`src/rtl/muldiv_unit_pkg.sv`:
```
// Shared definitions for the iterative multiply/divide unit.
//   WordW   : data word width
//   CntW    : iteration counter width
//   md_op_e : operation codes (MULU, MULS, DIVU, DIVS)
//   md_state_e : control FSM states
package muldiv_unit_pkg;

  localparam int unsigned WordW = 32;
  localparam int unsigned CntW  = 6;
  localparam logic [CntW-1:0] LastIter = CntW'(WordW - 1);

  // Bit 1 selects divide, bit 0 selects signed operands.
  typedef enum logic [1:0] {
    MdOpMulu = 2'd0,
    MdOpMuls = 2'd1,
    MdOpDivu = 2'd2,
    MdOpDivs = 2'd3
  } md_op_e;

  typedef enum logic [1:0] {
    StIdle = 2'd0,
    StCalc = 2'd1,
    StFin  = 2'd2
  } md_state_e;

  // Magnitude of a word, treating it as two's complement only when is_signed is set.
  function automatic logic [WordW-1:0] abs_word(input logic [WordW-1:0] v,
                                                input logic            is_signed);
    return (is_signed && v[WordW-1]) ? -v : v;
  endfunction

endpackage

```
`src/rtl/muldiv_unit.sv`:
```
// Iterative radix-2 multiply/divide unit, fixed 34-edge latency (accept, 32 steps, finish).
//   clk    : rising-edge clock
//   reset  : asynchronous active-low reset
//   start  : operation request, sampled only in IDLE
//   flush  : abort any operation, return to IDLE next edge
//   op     : MULU / MULS / DIVU / DIVS
//   in_0   : multiplicand / dividend
//   in_1   : multiplier / divisor
//   busy   : operation in progress (CALC and FIN)
//   done   : one-cycle result-valid pulse
//   out_lo : product[31:0] or quotient
//   out_hi : product[63:32] or remainder
//   dz     : divide-by-zero flag, valid with done
module muldiv_unit
  import muldiv_unit_pkg::*;
(
  input  logic             clk,
  input  logic             reset,
  input  logic             start,
  input  logic             flush,
  input  logic [1:0]       op,
  input  logic [WordW-1:0] in_0,
  input  logic [WordW-1:0] in_1,
  output logic             busy,
  output logic             done,
  output logic [WordW-1:0] out_lo,
  output logic [WordW-1:0] out_hi,
  output logic             dz
);

  md_state_e         state_q;
  md_op_e            op_q;
  logic [CntW-1:0]   cnt_q;
  logic [WordW-1:0]  opa_q, opb_q;     // operand magnitudes
  logic [WordW-1:0]  acc_hi_q, acc_lo_q;
  logic              neg_res_q;        // negate product / quotient
  logic              neg_rem_q;        // remainder takes the dividend's sign

  logic [WordW:0]    mul_sum, div_shift, div_diff;
  logic              div_ok;
  logic [WordW-1:0]  step_hi, step_lo;
  logic [2*WordW-1:0] prod, prod_fix;
  logic [WordW-1:0]  quo_fix, rem_fix, dividend_raw;
  logic              is_div, div_zero;
  logic              in_signed;

  assign is_div    = op_q[1];
  assign div_zero  = is_div && (opb_q == '0);
  assign in_signed = op[0];

  always_comb begin
    mul_sum   = {1'b0, acc_hi_q} + (acc_lo_q[0] ? {1'b0, opa_q} : '0);
    // Partial remainder stays below the divisor, so bit WordW of the
    // 33-bit difference is a reliable "shifted < divisor" indicator.
    div_shift = {acc_hi_q, acc_lo_q[WordW-1]};
    div_diff  = div_shift - {1'b0, opb_q};
    div_ok    = ~div_diff[WordW];
    if (is_div) begin
      step_hi = div_ok ? div_diff[WordW-1:0] : div_shift[WordW-1:0];
      step_lo = {acc_lo_q[WordW-2:0], div_ok};
    end else begin
      step_hi = mul_sum[WordW:1];
      step_lo = {mul_sum[0], acc_lo_q[WordW-1:1]};
    end
  end

  always_comb begin
    prod         = {acc_hi_q, acc_lo_q};
    prod_fix     = neg_res_q ? -prod : prod;
    quo_fix      = neg_res_q ? -acc_lo_q : acc_lo_q;
    rem_fix      = neg_rem_q ? -acc_hi_q : acc_hi_q;
    dividend_raw = neg_rem_q ? -opa_q : opa_q;
  end

  always_ff @(posedge clk or negedge reset) begin
    if (!reset) begin
      state_q   <= StIdle;
      op_q      <= MdOpMulu;
      cnt_q     <= '0;
      opa_q     <= '0;
      opb_q     <= '0;
      acc_hi_q  <= '0;
      acc_lo_q  <= '0;
      neg_res_q <= 1'b0;
      neg_rem_q <= 1'b0;
      busy      <= 1'b0;
      done      <= 1'b0;
      out_lo    <= '0;
      out_hi    <= '0;
      dz        <= 1'b0;
    end else if (flush) begin
      state_q <= StIdle;
      cnt_q   <= '0;
      busy    <= 1'b0;
      done    <= 1'b0;
    end else begin
      done <= 1'b0;
      unique case (state_q)
        StIdle: begin
          if (start) begin
            op_q      <= md_op_e'(op);
            opa_q     <= abs_word(in_0, in_signed);
            opb_q     <= abs_word(in_1, in_signed);
            acc_hi_q  <= '0;
            // Multiply shifts the multiplier out of lo; divide shifts the dividend out.
            acc_lo_q  <= op[1] ? abs_word(in_0, in_signed) : abs_word(in_1, in_signed);
            neg_res_q <= in_signed && (in_0[WordW-1] ^ in_1[WordW-1]);
            neg_rem_q <= in_signed && op[1] && in_0[WordW-1];
            cnt_q     <= '0;
            busy      <= 1'b1;
            state_q   <= StCalc;
          end
        end
        StCalc: begin
          acc_hi_q <= step_hi;
          acc_lo_q <= step_lo;
          if (cnt_q == LastIter) begin
            cnt_q   <= '0;
            state_q <= StFin;
          end else begin
            cnt_q <= cnt_q + 1'b1;
          end
        end
        StFin: begin
          if (div_zero) begin
            out_lo <= '1;
            out_hi <= dividend_raw;
          end else if (is_div) begin
            out_lo <= quo_fix;
            out_hi <= rem_fix;
          end else begin
            out_lo <= prod_fix[WordW-1:0];
            out_hi <= prod_fix[2*WordW-1:WordW];
          end
          dz      <= div_zero;
          done    <= 1'b1;
          busy    <= 1'b0;
          state_q <= StIdle;
        end
        default: state_q <= StIdle;
      endcase
    end
  end

endmodule

```
`config.mk`:
```
export PLATFORM = ihp-sg13g2
export DESIGN_NAME = muldiv_unit
export DESIGN_NICKNAME = d
export VERILOG_FILES = /design/src/rtl/muldiv_unit_pkg.sv /design/src/rtl/muldiv_unit.sv
export SDC_FILE = /design/constraint.sdc
export NUM_CORES = 1
export LEC_CHECK = 0
export ABC_AREA = 1
export BUFFER_PORTS_ARGS = -buffer_cell sg13g2_buf_4
export CAP_MARGIN = 40
export CORE_MARGIN = 24
export CORE_UTILIZATION = 35
export DETAILED_ROUTE_END_ITERATION = 8
export MAX_ROUTING_LAYER = Metal4
export PLACE_DENSITY = 0.49
export SETUP_SLACK_MARGIN = 0.15
export SLEW_MARGIN = 30
export SYNTH_ARGS = -nofsm -noshare
export SYNTH_HDL_FRONTEND = slang
export SYNTH_SLANG_ARGS = --single-unit
```
`constraint.sdc`:
```
create_clock -name clk -period 3.8 [get_ports clk]
set_input_delay 0.76 -clock clk [delete_from_list [all_inputs] [get_ports clk]]
set_output_delay 0.76 -clock clk [all_outputs]
set_load 0.02 [all_outputs]
```
==> results of run 1 <==
[critical path, delay by kind of cell]
kind | cells | cell delay [ns]
simple gates | 5 | 0.43
buf+inv | 35 | 2.49
xor+xnor | 1 | 0.14
compound gates | 3 | 0.31
[worst max path at each step]
stage                start           end  slack (ns)  cells after the start
3_3_place_gp       in_1[2]  acc_lo_q[31]       -0.14                     43
3_5_place_dp       in_0[1]  acc_lo_q[31]       -0.19                     39
6_report           in_1[1]   acc_lo_q[6]       -0.22                     44
2_1_floorplan      in_1[2]  acc_lo_q[29]        0.27                     41
4_1_cts        acc_lo_q[0]  acc_hi_q[30]        0.14                     39
5_1_grt            in_1[1]   acc_lo_q[6]       -0.38                     44
[stage by stage]
step / utilization / power, uW / TNS (ns) / std cells / worst slack (ns)
6_report: 0.4300 / 13450 / -0.4077 / 2938 / -0.2161
5_1_grt: 0.4300 / 14370 / -3.888 / 2938 / -0.3821
4_1_cts: 0.3977 / 13070 / 0 / 2647 / 0.1364
3_5_place_dp: 0.3793 / 11040 / -1.283 / 2611 / -0.1947
2_1_floorplan: - / 9125 / 0 / 2367 / 0.2652
3_3_place_gp: 0.3793 / 11000 / -1.048 / 2611 / -0.1440
[cells in the final DEF, fill, tap and decap left out, types with 9 or more instances in the layout]
cell / instances
buf_1: 537
nand2_1: 272
o21ai_1: 255
inv_1: 231
a21oi_1: 224
nor2_1: 200
dfrbpq_1: 198
buf_4: 140
a22oi_1: 123
nand3_1: 97
xnor2_1: 94
inv_2: 69
nor3_1: 67
nand2_2: 60
nor2_2: 56
nand2b_1: 45
nor2b_1: 42
xor2_1: 37
buf_16: 36
a21oi_2: 21
buf_2: 21
inv_4: 18
nand4_1: 15
nor4_1: 9
[flip-flops by register name, indices dropped and copies added (netlist names), 2 cells and up]
signal and flops:
cnt_q 6, acc_lo_q 32, out_lo 32, out_hi 32, acc_hi_q 32, opb_q 32
state_q 2, opa_q 32
[Yosys cell counts, types with 5 or more instances]
library cell	instances
buf_4	17
nand2b_1	48
buf_2	23
nor3_1	67
buf_8	23
o21ai_1	255
xor2_1	37
nor2b_1	42
dfrbpq_1	206
nand2_2	34
nor4_1	9
nor3_2	8
xnor2_1	94
inv_2	40
and2_1	5
buf_16	6
a22oi_1	123
nand2b_2	5
nand3b_1	7
a21oi_2	5
inv_4	15
nor2_1	222
nand4_1	15
a21o_1	6
buf_1	101
inv_1	264
nand3_1	97
nor2_2	34
a21oi_1	240
nand2_1	298
and3_1	5
[routing by layer]
metal | track usage | up-vias
Metal1 | - | 9035
Metal3 | 0.1594 | 661
Metal5 | - | -
Metal2 | 0.2162 | 8374
Metal4 | 0.001240 | 0
[cell families after synthesis]
family / Yosys count / synth area share
AOI/OAI and AO/OA: 633 / 0.2039
xor gates and xnor gates: 131 / 0.06429
buffers and inverters: 494 / 0.1346
DFF: 206 / 0.3412
muxes: 1 / 0.0006135
and+or+nand+nor: 902 / 0.2553
[what timing repair did]
item | CTS | global route
endpoints found under the setup margin | 14 | 72
setup buffers | 2 | 291
gates resized for setup | 4 | 142
hold buffers | 0 | 0
pin swaps | 3 | 65
gates cloned | 0 | 0
[power by group through the flow]
stage	registers, uW	clock network (uW)	logic (uW)
floorplan	4710	0	4410
global placement	4910	0	6090
detailed placement	4920	0	6120
CTS	4900	2000	6170
global route	5000	2090	7280
finish	4890	1990	6570
[cell type report]
cell class	instances	area [sq um]	share of cell area
inverter	323	2056	0.05731
multi-input combinational	1667	15790	0.4400
clock inverter	1	7.258	0.0002023
clock buffer	33	1497	0.04173
sequential	206	10110	0.2817
timing repair buffer	708	6421	0.1790
==> results.txt, run 1 <==
Die width -> 338.7 um
Max-slew violation count -> 0
Final ANT Viol Nets -> 0
Gate Count Post-Synth -> 2,367
Final Setup Violations -> 3
Hold/Removal Path Class -> reg -> reg
Worst setup SP type -> input pin
Synth warnings -> 1
Largest stage delay, worst path -> 0.14 ns
# IOs -> 137
Final count of hold timing violations -> 0
Post-synth top area cell -> dfrbpq_1
Clock group share of total power -> 0.148
Reg-to-Reg End -> out_hi[15]
Worst-path fanout max -> 2
Die area -> 114,700 sq um
Iter 0 DRT Violations -> 1,175
Fin crit share -> 1.057
Residual DRC -> 0
Clock Latency Late Sink -> 0.27 ns
Synth top area cells -> dfrbpq_1 34%, o21ai_1 7.8%, a21oi_1 7.4%
Reg clk slew, reported paths -> 0.03 ns
Worst path slowest cell -> or2_1
Flop2flop setup slack -> 0 ns
TritonCTS clock tree -> built
Largest net degree at the start of global routing -> 9
GP Congestion -> 0.6497
Slew headroom -> 0.6275
Flop pwr share -> 0.364
Slew @ Worst Pin -> 0.9339 ns
Pwr dens -> 374.9 nW/um^2
Max Cap Viol -> 0
Hold path depth -> 1
ANT cells -> 0
Critical path type -> in -> reg
Post-route setup slack -> -0.2161 ns
Starting Density -> 0.3546
PortBufs -> 136
Synth Area per Inst -> 12.50 sq um
Vias in the first global route -> 16.77k
Tapcell Cnt -> 0
Mapped Nets -> 2,437
Failing checks -> setup timing
Area Growth Syn to Fin -> 21.27%
Sw power -> 5382 uW
Post-DR vias/cell -> 6.150
Total Routing Usage GR -> 0.1283
DRT Metal2 WL -> 43,480 um
Library cells used by synthesis -> 38
Final #Nets -> 3,007
RSZ-0062 raised after global routing -> true
Routed Metal3 length -> 41,010 um
Bufs on Longest Clock Path -> 3
Hold_ws -> 0.2716 ns
Clock Root Buffer -> buf_16
Critical path's most frequent cell -> buf_1
Number of cells on the worst reg-to-reg path -> 46
DP HPWL -> 68,820 um
Power Internal -> 8063 uW
Synth top area share -> 0.3412
Grt ovf -> 0
Highest metal layer with signal wires -> Metal4
Critical Path RT -> 3.93 ns
Vias -> 18.07k
Antenna violations before repair -> 0
Critical Path Sink Type -> flop
Post-route design area -> 35,870 sq um
Max-fanout violation count -> 0
Max Freq -> 249.0 MHz
WL Metal4 -> 5291 um
Final min period -> 4.016 ns
Top_reg_cell synth -> dfrbpq_1
Leakage -> 3.138 uW
Outcome -> finished, violations left
Row Count -> 76
Number of CTS-inserted buffers -> 31
Final WL -> 89,780 um
Peak VDD IR -> 0.009340 V
Sequential fraction of the synthesis area -> 0.3412
First-pass GRT wire length -> 123,500 um
DR WL/cell -> 30.56 um
Hold Path End -> cnt_q[5]
CTS H-tree depth -> 2
Share of cells above drive strength 1 -> 0.1559
Placement Cell Area -> 31,650 sq um
Die Height -> 338.7 um
Hold Startpoint -> cnt_q[5]
Comb pwr share -> 0.489
Sink Count -> 206
Worst r2r src -> opa_q[0]
Fillers -> 5,371
Worst Path Arrival -> 4.15 ns
Core ar. -> 83,430 sq um
Synthesized area -> 29,580 sq um
Clk_skew -> 0.01025 ns
Sw Share -> 0.4002
Number of synthesized register bits -> 206
TritonRoute pass-1 iters -> 5
No activity file was read; power rests on OpenSTA's default activity.
==> run 2: changes to the inputs <==
--- a/config.mk
+++ b/config.mk
@@ -14,6 +14,7 @@
 export MAX_ROUTING_LAYER = Metal4
 export PLACE_DENSITY = 0.49
 export SETUP_SLACK_MARGIN = 0.15
+export SKIP_LAST_GASP = 1
 export SLEW_MARGIN = 30
 export SYNTH_ARGS = -nofsm -noshare
 export SYNTH_HDL_FRONTEND = slang
==> run 2 against run 1 <==
  * The flow still finishes with violations (setup timing)
  * Sequential power about the same
  * Via count about the same
  * Power fell by 0.19%
  * Final area is 0.13% lower
  * Worst setup slack lost 0.12 ns
  * Highest routed layer unchanged
  * Routed wire length shrank 0.17%
  * Register-to-register slack worse by 0.02 ns
  * Sequential share of layout area hardly changed
  * Clock-buffer cell count stayed put
  * Fmax decreased by 2.9%
==> results.txt, run 2 (synthesized netlist as in run 1, its figures left out) <==
Outcome -> finished, violations left (unchanged)
Failing checks -> setup timing (unchanged)
Clock Latency Late Sink -> 0.27 ns (about the same)
Share of cells above drive strength 1 -> 0.1494 (was 0.1559)
Antenna violations before repair -> 0 (unchanged)
Final Setup Violations -> 5 (was 3)
Slew headroom -> 0.6348 (was 0.6275)
Hold path depth -> 1 (unchanged)
TritonCTS clock tree -> built (unchanged)
Core ar. -> 83,430 sq um (unchanged)
Vias -> 18.09k (was 18.07k)
Hold Startpoint -> cnt_q[5] (unchanged)
Leakage -> 3.137 uW (was 3.138 uW)
Reg-to-Reg End -> out_hi[15] (unchanged)
Bufs on Longest Clock Path -> 3 (unchanged)
# IOs -> 137 (unchanged)
Hold Path End -> cnt_q[5] (unchanged)
Final count of hold timing violations -> 0 (unchanged)
PortBufs -> 136 (unchanged)
Sink Count -> 206 (unchanged)
Tapcell Cnt -> 0 (unchanged)
Area Growth Syn to Fin -> 21.12% (was 21.27%)
Final ANT Viol Nets -> 0 (unchanged)
Number of cells on the worst reg-to-reg path -> 46 (unchanged)
GP Congestion -> 0.6497 (unchanged)
Iter 0 DRT Violations -> 1,198 (was 1,175)
Hold_ws -> 0.2716 ns (unchanged)
Worst Path Arrival -> 4.27 ns (was 4.15 ns)
Number of CTS-inserted buffers -> 31 (unchanged)
Vias in the first global route -> 16.77k (unchanged)
Row Count -> 76 (unchanged)
Post-route setup slack -> -0.3348 ns (was -0.2161 ns)
Largest net degree at the start of global routing -> 9 (unchanged)
Critical path type -> in -> reg (unchanged)
Critical Path Sink Type -> flop (unchanged)
Worst setup SP type -> input pin (unchanged)
Max-fanout violation count -> 0 (unchanged)
Clk_skew -> 0.01122 ns (was 0.01025 ns)
Fin crit share -> 1.088 (was 1.057)
Critical path's most frequent cell -> buf_1 (unchanged)
CTS H-tree depth -> 2 (unchanged)
Max Cap Viol -> 0 (unchanged)
DR WL/cell -> 30.51 um (was 30.56 um)
Max Freq -> 241.9 MHz (was 249.0 MHz)
Commonest non-fill, non-tap cell in the layout -> buf_1 (unchanged)
TritonRoute pass-1 iters -> 5 (unchanged)
Final WL -> 89,630 um (was 89,780 um)
Final min period -> 4.135 ns (was 4.016 ns)
DP HPWL -> 68,820 um (unchanged)
Hold Buf Count CTS -> 0 (unchanged)
ANT cells -> 0 (unchanged)
Pwr dens -> 374.7 nW/um^2 (was 374.9 nW/um^2)
Critical Path RT -> 3.93 ns (about the same)
Grt ovf -> 0 (unchanged)
Peak VDD IR -> 0.009331 V (was 0.009340 V)
Final #Nets -> 3,007 (unchanged)
Largest stage delay, worst path -> 0.14 ns (about the same)
Worst r2r src -> opa_q[0] (unchanged)
Commonest cells after routing, fill and taps aside -> 550 x buf_1, 274 x nand2_1, 255 x o21ai_1 (was 537 x buf_1, 272 x nand2_1, 255 x o21ai_1)
Clock Root Buffer -> buf_16 (unchanged)
Die width -> 338.7 um (unchanged)
Flop2flop setup slack -> -0.02 ns (was 0 ns)
Reg clk slew, reported paths -> 0.03 ns (about the same)
Worst path slowest cell -> or2_1 (unchanged)
Max-slew violation count -> 0 (unchanged)
Die Height -> 338.7 um (unchanged)
Residual DRC -> 0 (unchanged)
First-pass GRT wire length -> 123,500 um (unchanged)
Total Routing Usage GR -> 0.1283 (unchanged)
Post-DR vias/cell -> 6.156 (was 6.150)
Setup TNS -> -0.6316 ns (was -0.4077 ns)
Die area -> 114,700 sq um (unchanged)
Starting Density -> 0.3546 (unchanged)
Slew @ Worst Pin -> 0.9156 ns (was 0.9339 ns)
RSZ-0062 raised after global routing -> true (unchanged)
Worst-path fanout max -> 2 (unchanged)
Hold/Removal Path Class -> reg -> reg (unchanged)
Utilization after layout -> 0.4294 (was 0.4300)
run 2: per-stage QoR:
| step | area (sq um) | cells | setup WS, ns | power [uW] |
|---|---|---|---|---|
| 6_report | 35830 | 2938 | -0.3348 | 13420 |
| 5_1_grt | 35830 | 2938 | -0.4156 | 14360 |
| 4_1_cts | 33180 | 2647 | 0.1364 | 13070 |
| 3_5_place_dp | 31650 | 2611 | -0.1947 | 11040 |
| 3_3_place_gp | 31650 | 2611 | -0.1440 | 11000 |
| 2_1_floorplan | 29580 | 2367 | 0.2652 | 9125 |
run 2: area by class of cell:
class	count	area, sq um
fillers	5389	47600
multi-input cells	1667	15770
flip-flops and latches	206	10110
repair buffers	708	6398
inverters	323	2052
clock buffers	33	1497
clock inverters	1	7.258
run 2: worst max path at each step:
stage | from | end | slack [ns] | depth (start not counted)
finish | in_1[1] | acc_lo_q[6] | -0.33 | 44
global route | in_1[1] | acc_lo_q[6] | -0.42 | 44
CTS | acc_lo_q[0] | acc_hi_q[30] | 0.14 | 39
detailed placement | in_0[1] | acc_lo_q[31] | -0.19 | 39
global placement | in_1[2] | acc_lo_q[31] | -0.14 | 43
floorplan | in_1[2] | acc_lo_q[29] | 0.27 | 41
run 2: what timing repair did:
action | in CTS | in global routing
setup buffers | 2 | 291
setup endpoints to repair | 14 | 72
pin swaps | 3 | 60
gates resized for setup | 4 | 123
run 2: critical path, delay by kind of cell:
kind	cells	cell delay, ns
buffers and inverters	35	2.59
AND/OR/NAND/NOR	5	0.45
AO/OA/AOI/OAI	3	0.33
XOR/XNOR	1	0.14
run 2: metal layers:
layer	GRT usage	share of wire	vias up	wire (um)
Metal5	-	0	-	0
Metal4	0.001240	0.058	0	5220
Metal3	0.1594	0.46	627	40940
Metal2	0.2162	0.48	8417	43470
Metal1	-	-	9041	-
run 2: power breakdown:
group | total [uW] | switching, uW | internal [uW]
Sequential | 4890 | 637 | 4250
Combinational | 6550 | 4010 | 2540
Clock | 1990 | 719 | 1260
Total | 13400 | 5370 | 8050
